$ cat src/rtl/fc_layer_sequencer.sv
// fc_layer_sequencer: walks (neuron, chunk) pairs over a LENGTH-lane multiplier and accumulates per-neuron dot products
module fc_layer_sequencer #(
  parameter int BITWIDTH = 8,
  parameter int LENGTH = 16,
  parameter int IN_LEN = 64,
  parameter int OUT_LEN = 10,
  localparam int CHUNKS = IN_LEN / LENGTH,
  localparam int PW = 2 * BITWIDTH,
  localparam int ACC_W = PW + $clog2(IN_LEN),
  localparam int AW = $clog2(OUT_LEN * CHUNKS) > 0 ? $clog2(OUT_LEN * CHUNKS) : 1,
  localparam int CW = $clog2(CHUNKS) > 0 ? $clog2(CHUNKS) : 1,
  localparam int NW = $clog2(OUT_LEN) > 0 ? $clog2(OUT_LEN) : 1
) (
  input  logic                   clk,
  input  logic                   rst,
  input  logic                   start,
  output logic                   busy,
  output logic                   done,
  output logic [AW-1:0]          w_addr,
  output logic                   w_rd_en,
  output logic [CW-1:0]          x_sel,
  output logic                   mult_ena,
  input  logic [LENGTH*PW-1:0]   prod_in,
  output logic [ACC_W-1:0]       res_data,
  output logic [NW-1:0]          res_idx,
  output logic                   res_valid
);
  typedef enum logic [1:0] {S_IDLE, S_RUN, S_DRAIN, S_DONE} state_t;
  state_t state, state_nx;
  logic [NW-1:0] neuron, n1, n2;
  logic f1, l1, v2, f2, l2;
  logic signed [ACC_W-1:0] acc, lane_sum;
  logic last_chunk, last_pair;
  assign last_chunk = x_sel == CW'(CHUNKS - 1);
  assign last_pair = last_chunk && neuron == NW'(OUT_LEN - 1);
  assign busy = state == S_RUN || state == S_DRAIN;
  assign done = state == S_DONE;
  assign res_data = acc;
  always_comb begin
    lane_sum = '0;
    for (int i = 0; i < LENGTH; i++) lane_sum = lane_sum + ACC_W'($signed(prod_in[i*PW +: PW]));
  end
  always_comb begin
    state_nx = state == S_IDLE  ? (start ? S_RUN : S_IDLE) :
               state == S_RUN   ? (last_pair ? S_DRAIN : S_RUN) :
               state == S_DRAIN ? (res_valid && !mult_ena && !v2 ? S_DONE : S_DRAIN) :
                                  S_IDLE;
  end
  always_ff @(posedge clk) state <= rst ? S_IDLE : state_nx;
  always_ff @(posedge clk) begin
    if (rst) begin
      w_rd_en <= 1'b0;
      w_addr <= '0;
      x_sel <= '0;
      neuron <= '0;
      mult_ena <= 1'b0;
      f1 <= 1'b0;
      l1 <= 1'b0;
      n1 <= '0;
      v2 <= 1'b0;
      f2 <= 1'b0;
      l2 <= 1'b0;
      n2 <= '0;
      acc <= '0;
      res_valid <= 1'b0;
      res_idx <= '0;
    end else begin
      w_rd_en <= state_nx == S_RUN;
      w_addr <= state == S_RUN ? w_addr + 1'b1 : '0;
      x_sel <= state == S_RUN && !last_chunk ? x_sel + 1'b1 : '0;
      neuron <= state != S_RUN ? '0 : last_chunk ? neuron + 1'b1 : neuron;
      mult_ena <= w_rd_en;
      f1 <= x_sel == '0;
      l1 <= last_chunk;
      n1 <= neuron;
      v2 <= mult_ena;
      f2 <= f1;
      l2 <= l1;
      n2 <= n1;
      if (v2) acc <= f2 ? lane_sum : acc + lane_sum;
      res_valid <= v2 && l2;
      res_idx <= n2;
    end
  end
endmodule

$ cat config.mk
export PLATFORM = asap7
export DESIGN_NAME = fc_layer_sequencer
export DESIGN_NICKNAME = d
export VERILOG_FILES = /design/src/rtl/fc_layer_sequencer.sv
export SDC_FILE = /design/constraint.sdc
export NUM_CORES = 1
export LEC_CHECK = 0
export ABC_AREA = 1
export BUFFER_PORTS_ARGS = -buffer_cell BUFx2_ASAP7_75t_R
export CORE_MARGIN = 3
export CORE_UTILIZATION = 55
export CORNER = BC
export DETAILED_ROUTE_END_ITERATION = 16
export PLACE_DENSITY_LB_ADDON = 0.12
export SKIP_LAST_GASP = 1
export SLEW_MARGIN = 10
export SYNTH_ARGS = -nofsm -noshare
export SYNTH_HDL_FRONTEND = slang
export SYNTH_SLANG_ARGS = --single-unit
$ cat constraint.sdc
# times in ps, capacitances in fF
create_clock -name clk -period 840 [get_ports clk]
set_clock_uncertainty 10 [all_clocks]
set_input_delay 126 -clock clk [delete_from_list [all_inputs] [get_ports clk]]
set_output_delay 126 -clock clk [all_outputs]
set_load 5 [all_outputs]
# Word level (Yosys, flattened, before mapping)
# Cells that the tools add are included.
# Widths: inputs -> output; s select.
[totals]
regBits = 56
elab_cells = 65
[op_classes]
add_sub_neg = 19
n_eq_ne = 7
muxes = 7
bitwise = 2
reduce_logical = 14
[op_table]
columns = ["operator", "n"]
rows = [
  ["$add 22x16->22", 9],
  ["$add 21x16->22", 1],
  ["$add 22x22->22", 1],
  ["$mux 22", 1],
  ["$add 20x16->21", 1],
  ["$add 19x16->20", 1],
  ["$add 18x16->19", 1],
  ["$add 17x16->18", 1],
  ["$add 16x16->17", 1],
  ["$mux 2", 4],
  ["$add 6x1->6 const B", 1],
  ["$eq 2x2->1 const B", 3],
  ["$reduce_or 2->1", 3],
  ["$logic_and 1x1->1", 5],
  ["$add 4x1->4 const B", 1],
  ["$eq 2x1->1 const B", 2],
  ["$eq 4x4->1 const B", 1],
  ["$logic_not 2->1", 2],
  ["$logic_not 1->1", 3],
  ["$add 2x1->2 const B", 1],
  ["$mux 1", 2],
  ["$ne 2x1->1 const B", 1],
  ["$not 1->1", 2],
  ["$logic_or 1x1->1", 1],
]

# Longest topological paths before layout
# Gate-level depths: netlist of the first run.
[depth]
word_depth = 17
depth_mapped = 29
ltp_nobuf = 29

# Worst setup path after synthesis of the first run
# No wires, ideal clock.
[synth_timing]
path_kind = "input port to flip-flop"
from = "input prod_in[2]"
to = "register acc[20], in the netlist res_data[20]"
setup_ps = 15.4
arrival_ps = 780.7
t_required_ps = 814.6
path_slack_ps = 33.8
path_stages = 26
path_buffers = 0
path_cell_list = "FAx1 FAx1 FAx1 INVx1 FAx1 FAx1 FAx1 NOR3x2 FAx1 OAI21x1 AO21x1 AO21x2 NAND2x1 OAI21x1 XOR2x2 NAND2x1 NAND2x2 INVx2 NAND3x1 INVx1 NAND2x1 OAI21x1 AND2x2 OAI21x1 NAND2x1 AOI21x1"
[synth_between]
elab_chain_cells = 17
[synth_lines]
columns = ["item", "line", "text"]
rows = [
  ["start: declaration", "23", "input logic [LENGTH*PW-1:0] prod_in,"],
  ["$add 16x16->17 (*)", "41", "for (int i = 0; i < LENGTH; i++) lane_sum = lane_sum + ACC_W'($signed(prod_in[i*PW +: PW]));"],
  ["$add 17x16->18 (*)", "41", ""],
  ["$add 18x16->19 (*)", "41", ""],
  ["$add 19x16->20 (*)", "41", ""],
  ["$add 20x16->21 (*)", "41", ""],
  ["$add 21x16->22 (*)", "41", ""],
  ["$add 22x16->22 (*) (9 in series)", "41", ""],
  ["$add 22x22->22", "80", "if (v2) acc <= f2 ? lane_sum : acc + lane_sum;"],
  ["$mux 22 (*)", "80", ""],
  ["end signal: assignment", "80", ""],
  ["end: declaration", "32", "logic signed [ACC_W-1:0] acc, lane_sum;"],
]
# Mark *: on every way between the ends. The rest lies on a longest branch, timed or not.
# A chain may end at the register's enable or synchronous reset.

# Worst setup path after layout of the first run
[layout_timing]
from = "input prod_in[2]"
to = "register acc[15], in the netlist res_data[15]"
# The elaborated chain is that of the path after synthesis.

==> results.toml, run 1 <==
[sta]
max-slew-margin-rel_pct = 43.7
final_max_slew_viol_count = 0
tightestPinTransition_ps = 180
hold_viol_final = 0
max_freq_ghz = 1.28
rsz0062_at_grt = "no"
finalSetupViolations = 0
tns_ps = 0
finalWorstPathRequiredPeriod_ps = 781
timing.final.crit_share_pct = 93.0

[min_path]
min_from = "l1"
hold_path_depth = 1
timing.hold.worst.class = "reg -> reg"
worstHoldEndpoint = "l2"

[cells_and_area]
layout.filler_cells = 1382
insertedDiodeCount = 0
drive_gt1_share_pct = 31.0
top_library_cells_by_usage_in_the_layout_fill_and_taps_aside = "388 x INVx1, 297 x BUFx2, 229 x FAx1"
final_common_cell = "INVx1"
syn2layout_area_growth_pct = 18.6
total_number_of_nets_in_the_final_design = 2000

[global_routing]
grt.overflow.total = 0
grt_pass1_wl_mm = 5.30
grt_pass1_vias = 10400
grt_max_degree = 24
grt.total_usage_pct = 8.54

[die]
std_cell_rows = 57
num_io_pins = 298
fp.coreArea_um2 = 243
die_w_um = 21.8
die_area_um2 = 477
die-height_um = 21.8
start_util_pct = 56.8

[clocking]
tritoncts = "built"
clk_root_buffer_cell = "BUFx4"
numCtsBuffers = 5
cts_hold_buf = 0
cts_htree_levels = 2
clock-sinks = 56
post_cts.repair.setup_buffers = 0
clkLatencyLatePin_ps = 46
clock_tree.buffer_depth = 2
cts.reportedPaths.clkPinSlew_ps = 26
cts-resized-gates = 0

[routing]
dr_wl_m4_um = 661
routed_wirelength_mm = 3.32
ant_nets = 0
via_count = 9885
drtIter0Drc = 291
vias_per_cell = 6.08
detailedRoute.firstPassIterationCount = 4
remaining_drc_errors = 0
route.detailed.wl_per_inst_um = 2.04
m3RoutedLength_mm = 1.35
m2Wirelength_um = 943

[setup_path]
crit-reg2reg-launch = "res_data[0]"
critical_path_arrival_ps = 805
critPathCaptureType = "flop"
worst_path_max_fanout = 4
worst_ep_required_time_ps = 864
path_class = "in -> reg"
ff2ff_path_depth = 17
timing.reg2reg.setup_slack_ps = 481
cp-start-kind = "primary input"
critical_path.reg2reg.endpoint = "res_data[15]"

[placement]
dpl.hpwl_mm = 3.23
port_buffers = 297
gp_congestion = 0.573

[synth]
syn_avg_cell_area_um2 = 0.113
synthCells = 1218
mappedNetlistNets = 1706
synth.yosys.warnings = 1
post_synth_num_cell_types = 34
seq_area_frac_synth_pct = 11.8
synth-seq-cells = 56
post_synth_instance_area_um2 = 138

[job]
drv.max_cap_violation_count = 0

[status]
status = "finished clean"
## final cells by class
cell class / instances / area [um^2] / area share [%]
Multi-Input combinational cell: 756 / 103 / 63.2
Timing Repair Buffer: 299 / 21.8 / 13.3
Inverter: 394 / 17.3 / 10.6
Sequential cell: 56 / 16.3 / 9.99
Tap cell: 114 / 3.32 / 2.03
Clock buffer: 6 / 0.948 / 0.580
Clock inverter: 2 / 0.452 / 0.276
## layer usage
layer  up-vias  track usage [%]
M1        3664                -
M2        5431             15.4
M3         621             14.6
M4         165             7.47
M5           4             5.34
M6           0                0
M7           -                0
## cells by family after synthesis
| group | Yosys count | share of synthesized area, % |
|---|---|---|
| adder cells (fa/ha/maj) | 233 | 34.3 |
| AO/OA/AOI/OAI | 205 | 16.0 |
| flip-flops | 56 | 11.8 |
| AND/OR/NAND/NOR | 272 | 19.3 |
| buffers and inverters | 406 | 13.2 |
| XOR/XNOR | 46 | 5.36 |
## how the worst max path moves through the flow
| stage | from | to | slack, ps | cells past startpoint |
|---|---|---|---|---|
| after global placement | prod_in[111] | res_data[21] | 16 | 25 |
| final | prod_in[2] | res_data[15] | 59 | 26 |
| after global routing | prod_in[63] | res_data[17] | 28 | 26 |
| after CTS | prod_in[2] | res_data[15] | 58 | 26 |
| after floorplan | prod_in[2] | res_data[20] | 34 | 26 |
| after detailed placement | prod_in[111] | res_data[21] | 6 | 25 |
## stage by stage
step	std cells	hold slack [ps]	instance area (um^2)	util (%)	setup slack, ps
2_1_floorplan	1218	22.7	138	-	33.8
3_3_place_gp	1619	22.9	162	66.8	16.0
3_5_place_dp	1619	23.0	162	66.8	5.54
4_1_cts	1627	22.5	164	67.4	58.3
5_1_grt	1627	23.4	164	67.4	27.9
6_report	1627	22.6	164	67.4	58.9
## critical path, cell delays in order
cell     delay [ps]
BUFx2            13
FAx1             50
FAx1             66
FAx1             43
INVx1            15
FAx1             48
FAx1             54
FAx1             64
NOR3x2           28
FAx1             30
OAI21x1          10
AO21x1           23
AO21x2           26
AO21x1           21
AND2x2           17
NOR2x1           10
INVx1            10
NAND2x1          17
AND2x2           19
INVx1            16
NOR3x1           21
NAND2x1          10
OAI21x1          15
XOR2x2           28
NOR2x1            9
OAI22x1          13
## Yosys cell counts, drive strengths merged
master	number	area, um^2
OAI22	4	0.583
MAJ	4	0.525
NAND2	76	6.94
AND2	39	3.47
AO21	49	4.30
AND5	1	0.117
AND3	24	2.10
NAND3	15	2.54
AO32	3	0.350
INV	394	17.3
NOR2	95	8.60
DFFHQN	56	16.3
XNOR2	12	1.92
AOI221	1	0.204
AOI21	59	6.88
NOR3	10	1.74
FA	229	46.7
OR4	1	0.102
OR2	10	0.875
XOR2	34	5.47
OA21	45	4.59
BUF	12	0.919
OAI21	42	4.90
AO22	2	0.262
OR3	1	0.0875
## sequential cells by signal (all words and copies together), names as in the netlist, 2 cells and up
name / count
n1: 4
n2: 4
neuron: 4
res_data: 22
res_idx: 4
state: 2
w_addr: 6
x_sel: 2
Power of run 1 is not shown: default switching activity piles up to over one toggle a cycle in this logic, so the estimate is an artifact.
==> run 2, diff against run 1 <==
- CELL_PAD_IN_SITES_DETAIL_PLACEMENT: default -> 0
- CELL_PAD_IN_SITES_GLOBAL_PLACEMENT: default -> 2
- CORE_UTILIZATION: 55 -> 33
- CTS_CLUSTER_DIAMETER: default -> 20
==> results.toml, run 2 (synthesis results as in run 1) <==
[status]
status = "finished clean"

[setup_path]
worst_ep_required_time_ps = 871
cp-start-kind = "primary input"
path_class = "in -> reg"
worst_path_max_fanout = 6
critical_path.most_common_cell = "FAx1"
crit_path_max_incr_delay_ps = 68
endpoint = "res_data[16]"
critical_path.reg2reg.endpoint = "res_data[16]"
worst_setup_startpoint = "prod_in[2]"
crit-reg2reg-launch = "res_data[0]"
critPathCaptureType = "flop"
timing.reg2reg.setup_slack_ps = 482
slowest_stage = "FAx1"
ff2ff_path_depth = 18
critical_path_arrival_ps = 812

[placement]
dpl_worst_slack_ps = -3.29
dpl.hpwl_mm = 3.57
gp_congestion = 0.555
port_buffers = 297

[global_routing]
grt.total_usage_pct = 6.47
grt.m4_usage_pct = 5.47
grt_use_m2_pct = 12.7
grt_max_degree = 24
grt_pass1_wl_mm = 5.69
grt.overflow.total = 0
groute.layer.m3.usage_pct = 10.0
grt_pass1_vias = 10300
grt_busiest_layer = "M2"

[clocking]
cts_hold_buf = 0
tritoncts = "built"
numCtsBuffers = 5
cts-resized-gates = 0
cts.reportedPaths.clkPinSlew_ps = 24
post_cts.repair.setup_buffers = 0
clock-sinks = 56
clock_tree.buffer_depth = 2
clk_root_buffer_cell = "BUFx4"
clkLatencyLatePin_ps = 48
cts_htree_levels = 2

[sta]
max_freq_ghz = 1.28
finalWorstPathRequiredPeriod_ps = 781
timing.final.crit_share_pct = 93.0
finalSetupViolations = 0
tns_ps = 0
max-slew-margin-rel_pct = 39.7
final.setup.worst_slack_ps = 58.6
tightestPinTransition_ps = 193
rsz0062_at_grt = "no"
hold_viol_final = 0
final_max_slew_viol_count = 0

[routing]
dr_wl_m4_um = 639
ant_nets = 0
vias_per_cell = 5.83
remaining_drc_errors = 0
route.detailed.wl_per_inst_um = 2.22
detailedRoute.firstPassIterationCount = 4
m3RoutedLength_mm = 1.38
routed_wirelength_mm = 3.70
m2Wirelength_mm = 1.24
drtIter0Drc = 233
via_count = 9705

[die]
start_util_pct = 33.8
num_io_pins = 298
die_w_um = 26.4
fp.coreArea_um2 = 408
std_cell_rows = 74
die-height_um = 26.4
die_area_um2 = 699

[cells_and_area]
layout.filler_cells = 2283
multi_input_comb_area_um2 = 103
drive_gt1_share_pct = 31.2
syn2layout_area_growth_pct = 19.6
final_core_utilization_pct = 40.4
final_common_cell = "INVx1"
total_number_of_nets_in_the_final_design = 2004
largest_reg_flops = 22
area.sequential_um2 = 16.3
insertedDiodeCount = 0
top_library_cells_by_usage_in_the_layout_fill_and_taps_aside = "388 x INVx1, 297 x BUFx2, 229 x FAx1"

[min_path]
timing.hold.worst.class = "reg -> reg"

[job]
drv.max_cap_violation_count = 0
run 2: changes by cell type in the layout (fill, tap and decap cells not counted):
cell,previous run,this run
BUFx3,2,6
run 2: routing by layer:
layer	vias to the layer above	part of all wire (%)
M1	3665	-
M2	5389	34
M3	476	37
M4	173	17
M5	2	12
M6	0	0
M7	-	0
run 2: layout make-up:
| cell class | count | share of cell area (%) |
|---|---|---|
| Multi-Input combinational cell | 756 | 62.7 |
| Timing Repair Buffer | 303 | 13.5 |
| Sequential cell | 56 | 9.91 |
| Tap cell | 148 | 2.62 |
| Inverter | 394 | 10.5 |
| Clock inverter | 2 | 0.274 |
| Clock buffer | 6 | 0.575 |
run 2: worst min-delay path by stage:
stage / from / endpoint / slack (ps) / cells past startpoint
after floorplan: l2 / res_valid / 23 / 1
after global placement: n2[2] / res_idx[2] / 23 / 1
after detailed placement: n1[2] / n2[2] / 23 / 1
after CTS: l2 / res_valid / 22 / 1
after global routing: n1[3] / n2[3] / 24 / 1
final: l2 / res_valid / 22 / 1
run 2: worst max-delay path, delay by kind of cell:
| kind | cells | cell delay, ps |
|---|---|---|
| AO/OA/AOI/OAI | 6 | 104 |
| XOR/XNOR | 1 | 29 |
| adder cells (fa/ha/maj) | 7 | 357 |
| buffers and inverters | 4 | 55 |
| AND/OR/NAND/NOR | 8 | 135 |
run 2: through the flow:
stage	hold slack (ps)	std cells	cell area, um^2
floorplan	22.7	1218	138
global placement	22.9	1657	163
detailed placement	23.0	1657	163
CTS	22.0	1665	165
global route	24.1	1665	165
finish	22.1	1665	165
Power of run 2 is left out for the same reason.
==> run 3, diff against run 2 <==
- BUFFER_PORTS_ARGS: -buffer_cell BUFx2_ASAP7_75t_R -> -buffer_cell BUFx3_ASAP7_75t_R
==> results.toml, run 3 (synthesis results as in run 1) <==
[setup_path]
critical_path.most_common_cell = "FAx1"
crit_family = "adder cells"
worst_ep_required_time_ps = 868
crit_path_max_incr_delay_ps = 85
slowest_stage = "FAx1"
critical_path_arrival_ps = 805
worstPathBufferInverterCount = 2
path_class = "in -> reg"
worst_path_max_fanout = 5
cp-start-kind = "primary input"
critPathCaptureType = "flop"

[routing]
m3RoutedLength_mm = 1.40
dr_wl_m4_um = 638
m2Wirelength_mm = 1.25
ant_nets = 0
route.detailed.wl_per_inst_um = 2.23
remaining_drc_errors = 0
drtIter0Drc = 201
detailedRoute.firstPassIterationCount = 4
routed_wirelength_mm = 3.71
via_count = 9763
vias_per_cell = 5.86

[sta]
finalSetupViolations = 0
final_max_slew_viol_count = 0
rsz0062_at_grt = "no"
timing.final.crit_share_pct = 92.5
max-slew-margin-rel_pct = 40.9
max_freq_ghz = 1.29
final.setup.worst_slack_ps = 63.3
hold_viol_final = 0
fin_hold_ws_ps = 22.3
tns_ps = 0
finalWorstPathRequiredPeriod_ps = 777
tightestPinTransition_ps = 189

[die]
start_util_pct = 33.8
die_area_um2 = 699
fp.coreArea_um2 = 408
die-height_um = 26.4
std_cell_rows = 74
num_io_pins = 298
die_w_um = 26.4

[job]
drv.max_cap_violation_count = 0

[clocking]
post_cts.repair.setup_buffers = 0
cts-resized-gates = 0
clkLatencyLatePin_ps = 47
cts_htree_levels = 2
cts.reportedPaths.clkPinSlew_ps = 25
clock_tree.buffer_depth = 2
clock-sinks = 56
cts_hold_buf = 0
tritoncts = "built"
numCtsBuffers = 5
clk_root_buffer_cell = "BUFx4"

[placement]
dpl_worst_slack_ps = 2.36
port_buffers = 297
dpl.cell_count = 1657
gp_congestion = 0.544
dpl.hpwl_mm = 3.58

[status]
status = "finished clean"

[cells_and_area]
multi_input_comb_area_um2 = 103
final_common_cell = "INVx1"
layout.filler_cells = 2281
area.sequential_um2 = 16.3
largest_reg_flops = 22
layout.cells.non_filler = 1665
syn2layout_area_growth_pct = 22.7
drive_gt1_share_pct = 31.2
top_library_cells_by_usage_in_the_layout_fill_and_taps_aside = "388 x INVx1, 303 x BUFx3, 229 x FAx1"
insertedDiodeCount = 0
total_number_of_nets_in_the_final_design = 2004

[global_routing]
grt_max_degree = 24
grt_pass1_vias = 10200
grt.total_usage_pct = 6.40
grt_pass1_wl_mm = 5.65
grt.overflow.total = 0

[min_path]
timing.hold.worst.class = "reg -> reg"
==> run 3: changes by cell type in the layout (fill, tap and decap cells not counted) <==
cell / previous run / this run
BUFx3: 6 / 303
BUFx2: 297 / 0
==> run 3: worst reg2reg max path, stage delays in order, from the launching register on <==
cell,delay (ps)
DFFHQNx1,39
INVx1,11
AND2x2,19
FAx1,17
INVx1,14
FAx1,19
INVx1,14
FAx1,33
FAx1,31
NAND3x1,25
AOI21x1,14
INVx1,14
OAI21x1,12
AOI21x1,17
OAI21x1,13
XOR2x2,26
NOR2x1,8
OAI22x1,12
==> run 3: routing by layer <==
metal | GRT usage (%) | vias up | share of wire [%]
M1 | - | 3666 | -
M2 | 12.4 | 5400 | 34
M7 | 0 | - | 0
M3 | 10.2 | 501 | 38
M6 | 0 | 0 | 0
M4 | 5.45 | 194 | 17
M5 | 4.18 | 2 | 11
==> run 3: stage by stage <==
| step | instance area, um^2 | utilization [%] |
|---|---|---|
| 2_1_floorplan | 138 | - |
| 5_1_grt | 169 | 41.5 |
| 6_report | 169 | 41.5 |
| 3_5_place_dp | 168 | 41.1 |
| 3_3_place_gp | 168 | 41.1 |
| 4_1_cts | 169 | 41.5 |
==> run 3: layout make-up <==
type,count,area share (%)
Clock buffer,6,0.560
Timing Repair Buffer,303,15.7
Multi-Input combinational cell,756,61.1
Sequential cell,56,9.65
Tap cell,148,2.55
Inverter,394,10.2
Clock inverter,2,0.267
==> run 3: worst paths after layout <==
check / slack (ps) / endpoint / start / cells past startpoint
hold reg to reg: 22 / f2 / f1 / 1
hold / removal: 22 / f2 / f1 / 1
setup / recovery: 63 / res_data[21] / prod_in[111] / 25
setup reg to reg: 479 / res_data[15] / res_data[0] / 17
Power of run 3 is left out for the same reason.
